<file path="src/rtl/cp0_int_ctrl_if.sv">
// Pipeline <-> CP0 interrupt controller bundle.
// master: pipeline/bridge side. It drives the interrupt lines, the commit-stage
//         info and the mfc0/mtc0/eret controls.
// slave:  cp0_int_ctrl. It returns IntReq, EPC and the mfc0 read data.
interface cp0_int_ctrl_if;
    logic [5:0]  HW_INT;
    logic [31:0] PC;
    logic [4:0]  ExcCode;
    logic        BD;
    logic [4:0]  A1;
    logic [4:0]  A2;
    logic [31:0] DIn;
    logic        We;
    logic        EXLClr;
    logic        IntReq;
    logic [31:0] EPC;
    logic [31:0] DOut;

    modport master (
        output HW_INT, PC, ExcCode, BD, A1, A2, DIn, We, EXLClr,
        input  IntReq, EPC, DOut
    );

    modport slave (
        input  HW_INT, PC, ExcCode, BD, A1, A2, DIn, We, EXLClr,
        output IntReq, EPC, DOut
    );
endinterface

</file>
<file path="src/rtl/cp0_int_ctrl.sv">
// Coprocessor-0 interrupt/exception controller.
// Holds SR(12), Cause(13), EPC(14) and PRId(15). It masks and prioritises the
// device interrupt lines and synchronous exceptions into one IntReq. It also
// services mfc0 reads (A1 -> DOut), mtc0 writes (We/A2/DIn) and eret (EXLClr).
// Ports: clk, reset (sync, active-high), bus (cp0_int_ctrl_if.slave).
// IntReq and DOut are combinational. EPC is a register output.
// Optional feature macro: CP0_BD_EN enables branch-delay-slot handling:
// EPC <= PC-4 and Cause.BD when BD=1.
module cp0_int_ctrl #(
    parameter logic [31:0] PRID = 32'h4D49_5053
) (
    input  logic            clk,
    input  logic            reset,
    cp0_int_ctrl_if.slave   bus
);
    localparam int unsigned REG_W = 5;
    localparam logic [REG_W-1:0] REG_SR    = REG_W'(12);
    localparam logic [REG_W-1:0] REG_CAUSE = REG_W'(13);
    localparam logic [REG_W-1:0] REG_EPC   = REG_W'(14);
    localparam logic [REG_W-1:0] REG_PRID  = REG_W'(15);

    logic [5:0]  im_q;
    logic        exl_q;
    logic        ie_q;
    logic [5:0]  ip_q;
    logic [4:0]  code_q;
    logic        bd_q;
    logic [29:0] epc_q;

    logic        int_pend;
    logic        exc_pend;
    logic        int_req;
    logic [29:0] epc_cap;
    logic        bd_cap;
    logic [31:0] sr_word;
    logic [31:0] cause_word;
    logic [31:0] epc_word;

    // Request qualification: interrupts are masked by IM/IE, and everything is blocked by EXL.
    assign int_pend = (|(bus.HW_INT & im_q)) & ie_q & ~exl_q;
    assign exc_pend = (bus.ExcCode != 5'd0) & ~exl_q;
    assign int_req  = int_pend | exc_pend;

`ifdef CP0_BD_EN
    // A delay-slot instruction restarts at its branch, one word earlier.
    logic [31:0] pc_adj;
    logic        unused_pc;
    assign pc_adj    = bus.BD ? (bus.PC - 32'd4) : bus.PC;
    assign epc_cap   = pc_adj[31:2];
    assign bd_cap    = bus.BD;
    assign unused_pc = ^{bus.PC[1:0], pc_adj[1:0]};
`else
    logic unused_pc;
    assign epc_cap   = bus.PC[31:2];
    assign bd_cap    = 1'b0;
    assign unused_pc = ^{bus.PC[1:0], bus.BD};
`endif

    assign sr_word    = {16'd0, im_q, 8'd0, exl_q, ie_q};
    assign cause_word = {bd_q, 15'd0, ip_q, 3'd0, code_q, 2'd0};
    assign epc_word   = {epc_q, 2'b00};

    assign bus.IntReq = int_req;
    assign bus.EPC    = epc_word;

    // mfc0 read mux (no bypass of a same-cycle mtc0)
    always_comb begin
        bus.DOut = 32'd0;
        case (bus.A1)
            REG_SR:    bus.DOut = sr_word;
            REG_CAUSE: bus.DOut = cause_word;
            REG_EPC:   bus.DOut = epc_word;
            REG_PRID:  bus.DOut = PRID;
            default:   bus.DOut = 32'd0;
        endcase
    end

    // Register update: exception capture overrides (flushes) any mtc0/eret in the same cycle.
    always_ff @(posedge clk) begin
        if (reset) begin
            im_q   <= 6'd0;
            exl_q  <= 1'b0;
            ie_q   <= 1'b0;
            ip_q   <= 6'd0;
            code_q <= 5'd0;
            bd_q   <= 1'b0;
            epc_q  <= 30'd0;
        end else begin
            ip_q <= bus.HW_INT;
            if (int_req) begin
                exl_q  <= 1'b1;
                code_q <= int_pend ? 5'd0 : bus.ExcCode;
                epc_q  <= epc_cap;
                bd_q   <= bd_cap;
            end else begin
                if (bus.We) begin
                    if (bus.A2 == REG_SR) begin
                        im_q  <= bus.DIn[15:10];
                        exl_q <= bus.DIn[1];
                        ie_q  <= bus.DIn[0];
                    end else if (bus.A2 == REG_EPC) begin
                        epc_q <= bus.DIn[31:2];
                    end
                end
                // eret outranks an mtc0 to SR for the EXL bit only
                if (bus.EXLClr) begin
                    exl_q <= 1'b0;
                end
            end
        end
    end
endmodule

</file>
<file path="src/flat_wrapper.sv">
// flat-port wrapper written by rule: the top's interface ports become plain ports
module cp0_int_ctrl_flat 
#(
    parameter logic [31:0] PRID = 32'h4D49_5053
)
  (clk, reset, bus_HW_INT, bus_PC, bus_ExcCode, bus_BD, bus_A1, bus_A2, bus_DIn, bus_We, bus_EXLClr, bus_IntReq, bus_EPC, bus_DOut);
  cp0_int_ctrl_if bus_i ();
  input  logic clk;
  input  logic reset;
  input wire logic [$bits(bus_i.HW_INT)-1:0] bus_HW_INT;
  input wire logic [$bits(bus_i.PC)-1:0] bus_PC;
  input wire logic [$bits(bus_i.ExcCode)-1:0] bus_ExcCode;
  input wire logic [$bits(bus_i.BD)-1:0] bus_BD;
  input wire logic [$bits(bus_i.A1)-1:0] bus_A1;
  input wire logic [$bits(bus_i.A2)-1:0] bus_A2;
  input wire logic [$bits(bus_i.DIn)-1:0] bus_DIn;
  input wire logic [$bits(bus_i.We)-1:0] bus_We;
  input wire logic [$bits(bus_i.EXLClr)-1:0] bus_EXLClr;
  output wire logic [$bits(bus_i.IntReq)-1:0] bus_IntReq;
  output wire logic [$bits(bus_i.EPC)-1:0] bus_EPC;
  output wire logic [$bits(bus_i.DOut)-1:0] bus_DOut;
  assign bus_i.HW_INT = bus_HW_INT;
  assign bus_i.PC = bus_PC;
  assign bus_i.ExcCode = bus_ExcCode;
  assign bus_i.BD = bus_BD;
  assign bus_i.A1 = bus_A1;
  assign bus_i.A2 = bus_A2;
  assign bus_i.DIn = bus_DIn;
  assign bus_i.We = bus_We;
  assign bus_i.EXLClr = bus_EXLClr;
  assign bus_IntReq = bus_i.IntReq;
  assign bus_EPC = bus_i.EPC;
  assign bus_DOut = bus_i.DOut;
  cp0_int_ctrl #(.PRID(PRID)) u_core (.clk(clk), .reset(reset), .bus(bus_i));
endmodule
</file>
<file path="config.mk">
export PLATFORM = asap7
export DESIGN_NAME = cp0_int_ctrl_flat
export DESIGN_NICKNAME = d
export VERILOG_FILES = /design/src/rtl/cp0_int_ctrl_if.sv /design/src/rtl/cp0_int_ctrl.sv /design/src/flat_wrapper.sv
export SDC_FILE = /design/constraint.sdc
export NUM_CORES = 1
export LEC_CHECK = 0
export BUFFER_PORTS_ARGS = -buffer_cell BUFx2_ASAP7_75t_R
export CORE_MARGIN = 2.5
export CORE_UTILIZATION = 48
export CORNER = BC
export DETAILED_ROUTE_END_ITERATION = 8
export HOLD_SLACK_MARGIN = 8.0
export PLACE_DENSITY = 0.82
export REMOVE_ABC_BUFFERS = 1
export SYNTH_ARGS = -nofsm -noshare
export SYNTH_HDL_FRONTEND = slang
export SYNTH_SLANG_ARGS = --single-unit
</file>
<file path="constraint.sdc">
# times in ps, capacitances in fF
create_clock -name clk -period 260 [get_ports clk]
set_input_delay 65 -clock clk [delete_from_list [all_inputs] [get_ports clk]]
set_output_delay 65 -clock clk [all_outputs]
set_load 1 [all_outputs]
</file>
==> results of run 1 <==
-- registers in the layout, indices dropped and copies added, names as in the netlist --
name           flops
u_core.im_q        6
u_core.code_q      5
u_core.ie_q        1
u_core.ip_q        6
u_core.exl_q       1
u_core.epc_q      30
-- synth_stat cells, drive strengths merged --
master,count
INV,50
DFFHQN,49
NAND2,43
OA211,42
AO21,39
OA21,38
BUF,28
AND2,21
AO222,4
OAI22,4
AO22,3
AOI22,3
NOR2,3
AND3,2
AND4,2
AO221,2
OAI21,2
OR5,2
AND5,1
AO31,1
AO32,1
OR4,1
TIELO,1
-- cell families (layout without fill, tap and decap cells) --
group	count (synthesis)	after routing	share of synthesized area, %
DFF	49	49	34.8
AOI/OAI and AO/OA	139	139	37.0
buffers and inverters	78	223	11.3
and+or+nand+nor	75	75	16.7
other	1	2	0.107
-- what timing repair did --
action                     CTS  global route
setup endpoints to repair    0             9
setup buffers                0             0
gates resized for setup      0             1
-- power by group --
| group | total [mW] | switching, mW | leakage, nW | internal [mW] |
|---|---|---|---|---|
| sequential | 0.324 | 0.0165 | 7.85 | 0.307 |
| clock | 0.157 | 0.0993 | 0.544 | 0.0574 |
| combinational | 0.179 | 0.0737 | 25.2 | 0.105 |
| total | 0.659 | 0.189 | 33.6 | 0.470 |
-- cell type report --
| cell class | instances | area [µm²] |
|---|---|---|
| Inverter | 50 | 2.19 |
| Timing Repair Buffer | 165 | 12.4 |
| Multi-Input combinational cell | 214 | 22.1 |
| Sequential cell | 49 | 14.3 |
| Tie cell | 2 | 0.0875 |
| Fill cell | 496 | 28.1 |
| Clock inverter | 2 | 0.146 |
| Clock buffer | 6 | 0.598 |
| Tap cell | 66 | 1.92 |
-- final timing paths --
kind,startpoint,to,slack [ps],cells past startpoint
max,bus_A1[3],bus_DOut[3],5,8
min,bus_HW_INT[5],u_core.ip_q[5],34,2
max reg2reg,u_core.im_q[0],u_core.ie_q,78,6
min reg2reg,u_core.code_q[0],u_core.code_q[0],57,3
-- through the flow --
stage          power (mW)  cell area, µm²
4_1_cts             0.660            53.7
2_1_floorplan       0.440            38.6
3_5_place_dp        0.513            53.0
3_3_place_gp        0.511            53.0
5_1_grt             0.677            53.7
6_report            0.659            53.7
-- metal layers --
| layer | vias to the layer above | routed length (µm) | share of wire (%) | global-route usage [%] |
|---|---|---|---|---|
| M1 | 1461 | - | - | - |
| M6 | 0 | 0 | 0 | 0 |
| M3 | 277 | 539 | 41 | 13.6 |
| M5 | 0 | 168 | 13 | 5.50 |
| M2 | 1914 | 402 | 31 | 13.6 |
| M4 | 94 | 207 | 16 | 5.48 |
| M7 | - | 0 | 0 | 0 |
-- worst register-to-register path: stages (launching register included) --
cell      delay, ps
DFFHQNx1         40
INVx1            13
AOI22x1          13
AO31x2           25
BUFx3            28
NAND2x1          27
OA211x2          26
-- layout by cell type (no fill, tap or decap), types with 2 or more instances in the layout --
cell type  netlist  layout
OA211x2         42      42
OAI21x1          2       2
INVx3            0       2
AOI22x1          3       3
OA21x2          38      38
DFFHQNx1        49      49
AO221x1          2       2
OAI22x1          4       4
AO21x1          39      39
BUFx3            4      13
TIELOx1          1       2
AND4x1           2       2
BUFx6f           5       3
NOR2x1           3       3
AO22x1           3       3
NAND2x2          2       2
AO222x2          4       4
NAND2x1         41      41
AND2x2          20      20
INVx1           50      50
BUFx2           19     154
==> results.yml, run 1 <==
outcome:
  outcome: "finished, final reports clean"
critical_path:
  crit_fanout: 11
  path_class: "input pin to output pin"
  cp_num_buf_inv: 3
  cp.required_ps: 195
  cp-end-kind: "output pin"
  slowest_delay_ps: 23
  path_delay_family: "simple AND/OR/NAND/NOR gates"
  slowest_stage: "AND2x2"
  critPathArrivalTime_ps: 190
  cp_cell_sequence: "BUFx2, NAND2x1, NOR2x1, BUFx3, AND2x2, NAND2x1, OAI22x1, BUFx2"
  startpoint_type: "input pin"
yosys:
  yosys_warnings: 1
  syn-cell-area_um2: 41.0
  synth_top_area_share_pct: 34.8
  syn_inst: 342
  yosysTopAreaCell: "DFFHQNx1"
  ys_seq_elements: 49
  synth_area_leaders: "DFFHQNx1, OA211x2, OA21x2"
  ys_seq_area_share_pct: 34.8
  yosysUniqueCellTypes: 27
  avgSynthCellArea_um2: 0.120
routing:
  drc: 0
  postRouteAntennaNets: 0
  wire_per_inst_um: 2.38
  finalWirelength_mm: 1.32
  first_pass_iters: 4
  vias: 3746
  viasPerCell: 6.76
  first_iter_violations: 107
floorplanning:
  die_w_um: 14.2
  fp.dieH_um: 14.2
  fp.coreArea_um2: 81.8
  rows: 33
  initial_core_util_pct: 50.2
  die_area_um2: 203
  ios: 155
timing:
  finalHoldViolCount: 0
  timing.fmax_ghz: 3.92
  min_period_ps: 255
  relSlewSlack_pct: 71.9
  setup_tns_ps: 0
  setup-violations-final: 0
  worst_pin_slew_ps: 89.9
  finalMaxSlewViolations: 0
  grt_setup_unrepaired: "no"
  fin_ws_ps: 4.73
  fin_skew_ps: 4.46
  holdWs_ps: 34.1
  fin_crit_sh_pct: 98.2
grt:
  track_usage_pct: 7.66
  grt_start_max_net_pins: 61
  grt_pass1_wl_mm: 1.95
  grt_overflow: 0
  grt_pass1_vias: 3641
clocking:
  cts_buffers: 5
  cts_sinks: 49
  clkTransAtPathRegs_ps: 35
  cts_buffer_depth: 2
  clock-root-buffer: "BUFx2"
  cts_max_level: 2
  clkLatencyLatePin_ps: 43
  ctsHoldBuffers: 0
  cts_tree: "done"
finish:
  fin_nets: 577
  syn2layout_area_growth_pct: 31.0
  final_util_pct: 65.7
  layout-drive-gt1-share_pct: 58.0
  stdcell_count: 554
  num_antenna_cells: 0
power_and_ir_drop:
  pwr_density_cell_mw_per_mm2: 12300
  ir_drop_mv: 3.30
  leakage_nw: 33.6
placed_design:
  placed_cells: 546
  port-buffer-count: 149
  hpwl_mm: 1.06
  gp_congestion: 0.576
  dp_slack_ps: 3.12
hold_path:
  hold_path.class: "input pin to flip-flop"
job:
  max-cap-violations: 0
Note: power is estimated with default switching activity, not from simulation.
==> run 2, diff against run 1 <==
--- a/config.mk
+++ b/config.mk
@@ -13,6 +13,8 @@
 export HOLD_SLACK_MARGIN = 8.0
 export PLACE_DENSITY = 0.82
 export REMOVE_ABC_BUFFERS = 1
+export SETUP_SLACK_MARGIN = 40.0
 export SYNTH_ARGS = -nofsm -noshare
 export SYNTH_HDL_FRONTEND = slang
 export SYNTH_SLANG_ARGS = --single-unit
+export TNS_END_PERCENT = 5
==> results.yml, run 2 (synthesis results as in run 1) <==
outcome:
  outcome: "finished, final reports clean"
power_and_ir_drop:
  power.total_uw: 664
  clkPwrFrac_pct: 23.5
  power_frac_comb_pct: 27.7
  leakage_nw: 34.7
  p_seq_share_pct: 48.8
  p_int_uw: 474
  power.switching_uw: 190
  netSwitchingFraction_pct: 28.7
  ir_drop_mv: 3.31
  pwr_density_cell_mw_per_mm2: 12100
grt:
  track_usage_pct: 7.78
  grt_overflow: 0
  grt_start_max_net_pins: 61
  grt_pass1_wl_mm: 1.98
  grt_pass1_vias: 3671
floorplanning:
  fp.coreArea_um2: 81.8
  initial_core_util_pct: 50.2
  fp.dieH_um: 14.2
  rows: 33
  die_w_um: 14.2
  die_area_um2: 203
  ios: 155
placed_design:
  port-buffer-count: 149
  placed_cells: 546
  dpl_cell_area_um2: 53.0
  gp_congestion: 0.576
  hpwl_mm: 1.06
critical_path:
  r2r_start: "u_core.im_q[1]"
  cp_cell_sequence: "BUFx12f, NAND2x2, NOR2x1, BUFx3, NAND2x2, OAI22x1, AO221x1, BUFx3"
  crit_start: "bus_A1[3]"
  cp-end-kind: "output pin"
  crit_fanout: 4
  path_class: "input pin to output pin"
  cp.required_ps: 195
  slowest_stage: "AO221x1"
  slowest_delay_ps: 23
  critPathArrivalTime_ps: 176
  startpoint_type: "input pin"
clocking:
  cts_buffer_depth: 2
  clkLatencyLatePin_ps: 42
  clkTransAtPathRegs_ps: 34
  cts_sinks: 49
  cts_tree: "done"
  clock-root-buffer: "BUFx2"
  cts_buffers: 5
  cts_max_level: 2
routing:
  vias: 3778
  wl_m4_um: 214
  first_pass_iters: 3
  finalWirelength_mm: 1.33
  m2_length_um: 407
  drc: 0
  wire_per_inst_um: 2.39
  first_iter_violations: 132
  m3_length_um: 544
  viasPerCell: 6.78
  postRouteAntennaNets: 0
timing:
  min_period_ps: 241
  relSlewSlack_pct: 71.6
  finalHoldViolCount: 0
  worst_pin_slew_ps: 90.8
  finalMaxSlewViolations: 0
  holdWs_ps: 34.2
  timing.fmax_ghz: 4.14
  fin_skew_ps: 3.96
  setup-violations-final: 0
  grt_setup_unrepaired: "yes"
  fin_crit_sh_pct: 92.8
finish:
  stdcell_count: 557
  largest_reg_flops: 30
  syn2layout_area_growth_pct: 33.5
  top_register: "u_core.epc_q"
  final_area_um2: 54.8
  final_util_pct: 67.0
  fin_nets: 580
  final_common_cell: "BUFx2"
  num_antenna_cells: 0
  layout-drive-gt1-share_pct: 59.5
  fillerInstances: 481
  final_cell_mix: "BUFx2, INVx1, DFFHQNx1"
  largestRegisters: "u_core.epc_q (30), u_core.im_q (6), u_core.ip_q (6)"
hold_path:
  hold_start: "bus_HW_INT[5]"
  hold_path.class: "input pin to flip-flop"
job:
  max-cap-violations: 0
==> run 2: cell types whose count changed in the layout (fill, tap and decap cells not counted) <==
cell / previous run / this run
BUFx2: 154 / 150
AND4x2: 0 / 1
DFFHQNx2: 0 / 1
BUFx3: 13 / 17
AND3x2: 1 / 0
AND2x4: 1 / 2
INVx2: 0 / 1
BUFx12f: 0 / 2
AND4x1: 2 / 1
NAND2x1: 41 / 38
NAND2x2: 2 / 5
DFFHQNx1: 49 / 48
AND3x4: 0 / 1
INVx1: 50 / 49
==> run 2: worst paths after layout <==
| check | to | slack [ps] | cells past startpoint |
|---|---|---|---|
| max | bus_DOut[14] | 19 | 8 |
| max reg2reg | u_core.ie_q | 78 | 6 |
| min | u_core.ip_q[5] | 34 | 2 |
| min reg2reg | u_core.code_q[0] | 58 | 3 |
==> run 2: what timing repair did <==
item                       in CTS  in global routing
setup endpoints to repair      33                 33
gates cloned                    1                  0
gates resized for setup        16                  3
pin swaps                       4                  4
setup buffers                   1                  1
hold buffers                    0                  0
==> run 2: through the flow <==
stage / setup WS, ps / setup TNS [ps]
after global placement: 4.61 / 0
after global routing: 15.4 / 0
final: 18.7 / 0
after CTS: 20.0 / 0
after floorplan: -53.3 / -1599
after detailed placement: 3.12 / 0
==> run 2: critical path: cells and delay by family <==
kind | cells | cell delay [ps]
AOI/OAI and AO/OA | 2 | 34
buffers and inverters | 3 | 42
and+or+nand+nor | 3 | 32
==> run 2: area by class of cell <==
| type | count | area (µm²) | area share (%) |
|---|---|---|---|
| Tap cell | 66 | 1.92 | 3.51 |
| Clock buffer | 6 | 0.598 | 1.09 |
| Clock inverter | 2 | 0.146 | 0.266 |
| Tie cell | 2 | 0.0875 | 0.160 |
| Timing Repair Buffer | 167 | 13.0 | 23.8 |
| Sequential cell | 49 | 14.3 | 26.1 |
| Multi-Input combinational cell | 215 | 22.5 | 41.1 |
| Inverter | 50 | 2.20 | 4.02 |
==> run 2: metal layers <==
layer | share of wire (%) | track usage (%) | vias to the layer above
M4 | 16 | 5.46 | 96
M2 | 31 | 13.9 | 1935
M7 | 0 | 0 | -
M3 | 41 | 13.7 | 279
M5 | 13 | 5.65 | 0
M1 | - | - | 1468
M6 | 0 | 0 | 0
==> run 2: power groups by stage <==
stage / logic [mW] / clock network (mW) / registers (mW)
floorplan: 0.108 / 0 / 0.332
global placement: 0.177 / 0 / 0.333
detailed placement: 0.179 / 0 / 0.334
CTS: 0.184 / 0.156 / 0.324
global route: 0.193 / 0.164 / 0.325
finish: 0.184 / 0.156 / 0.324
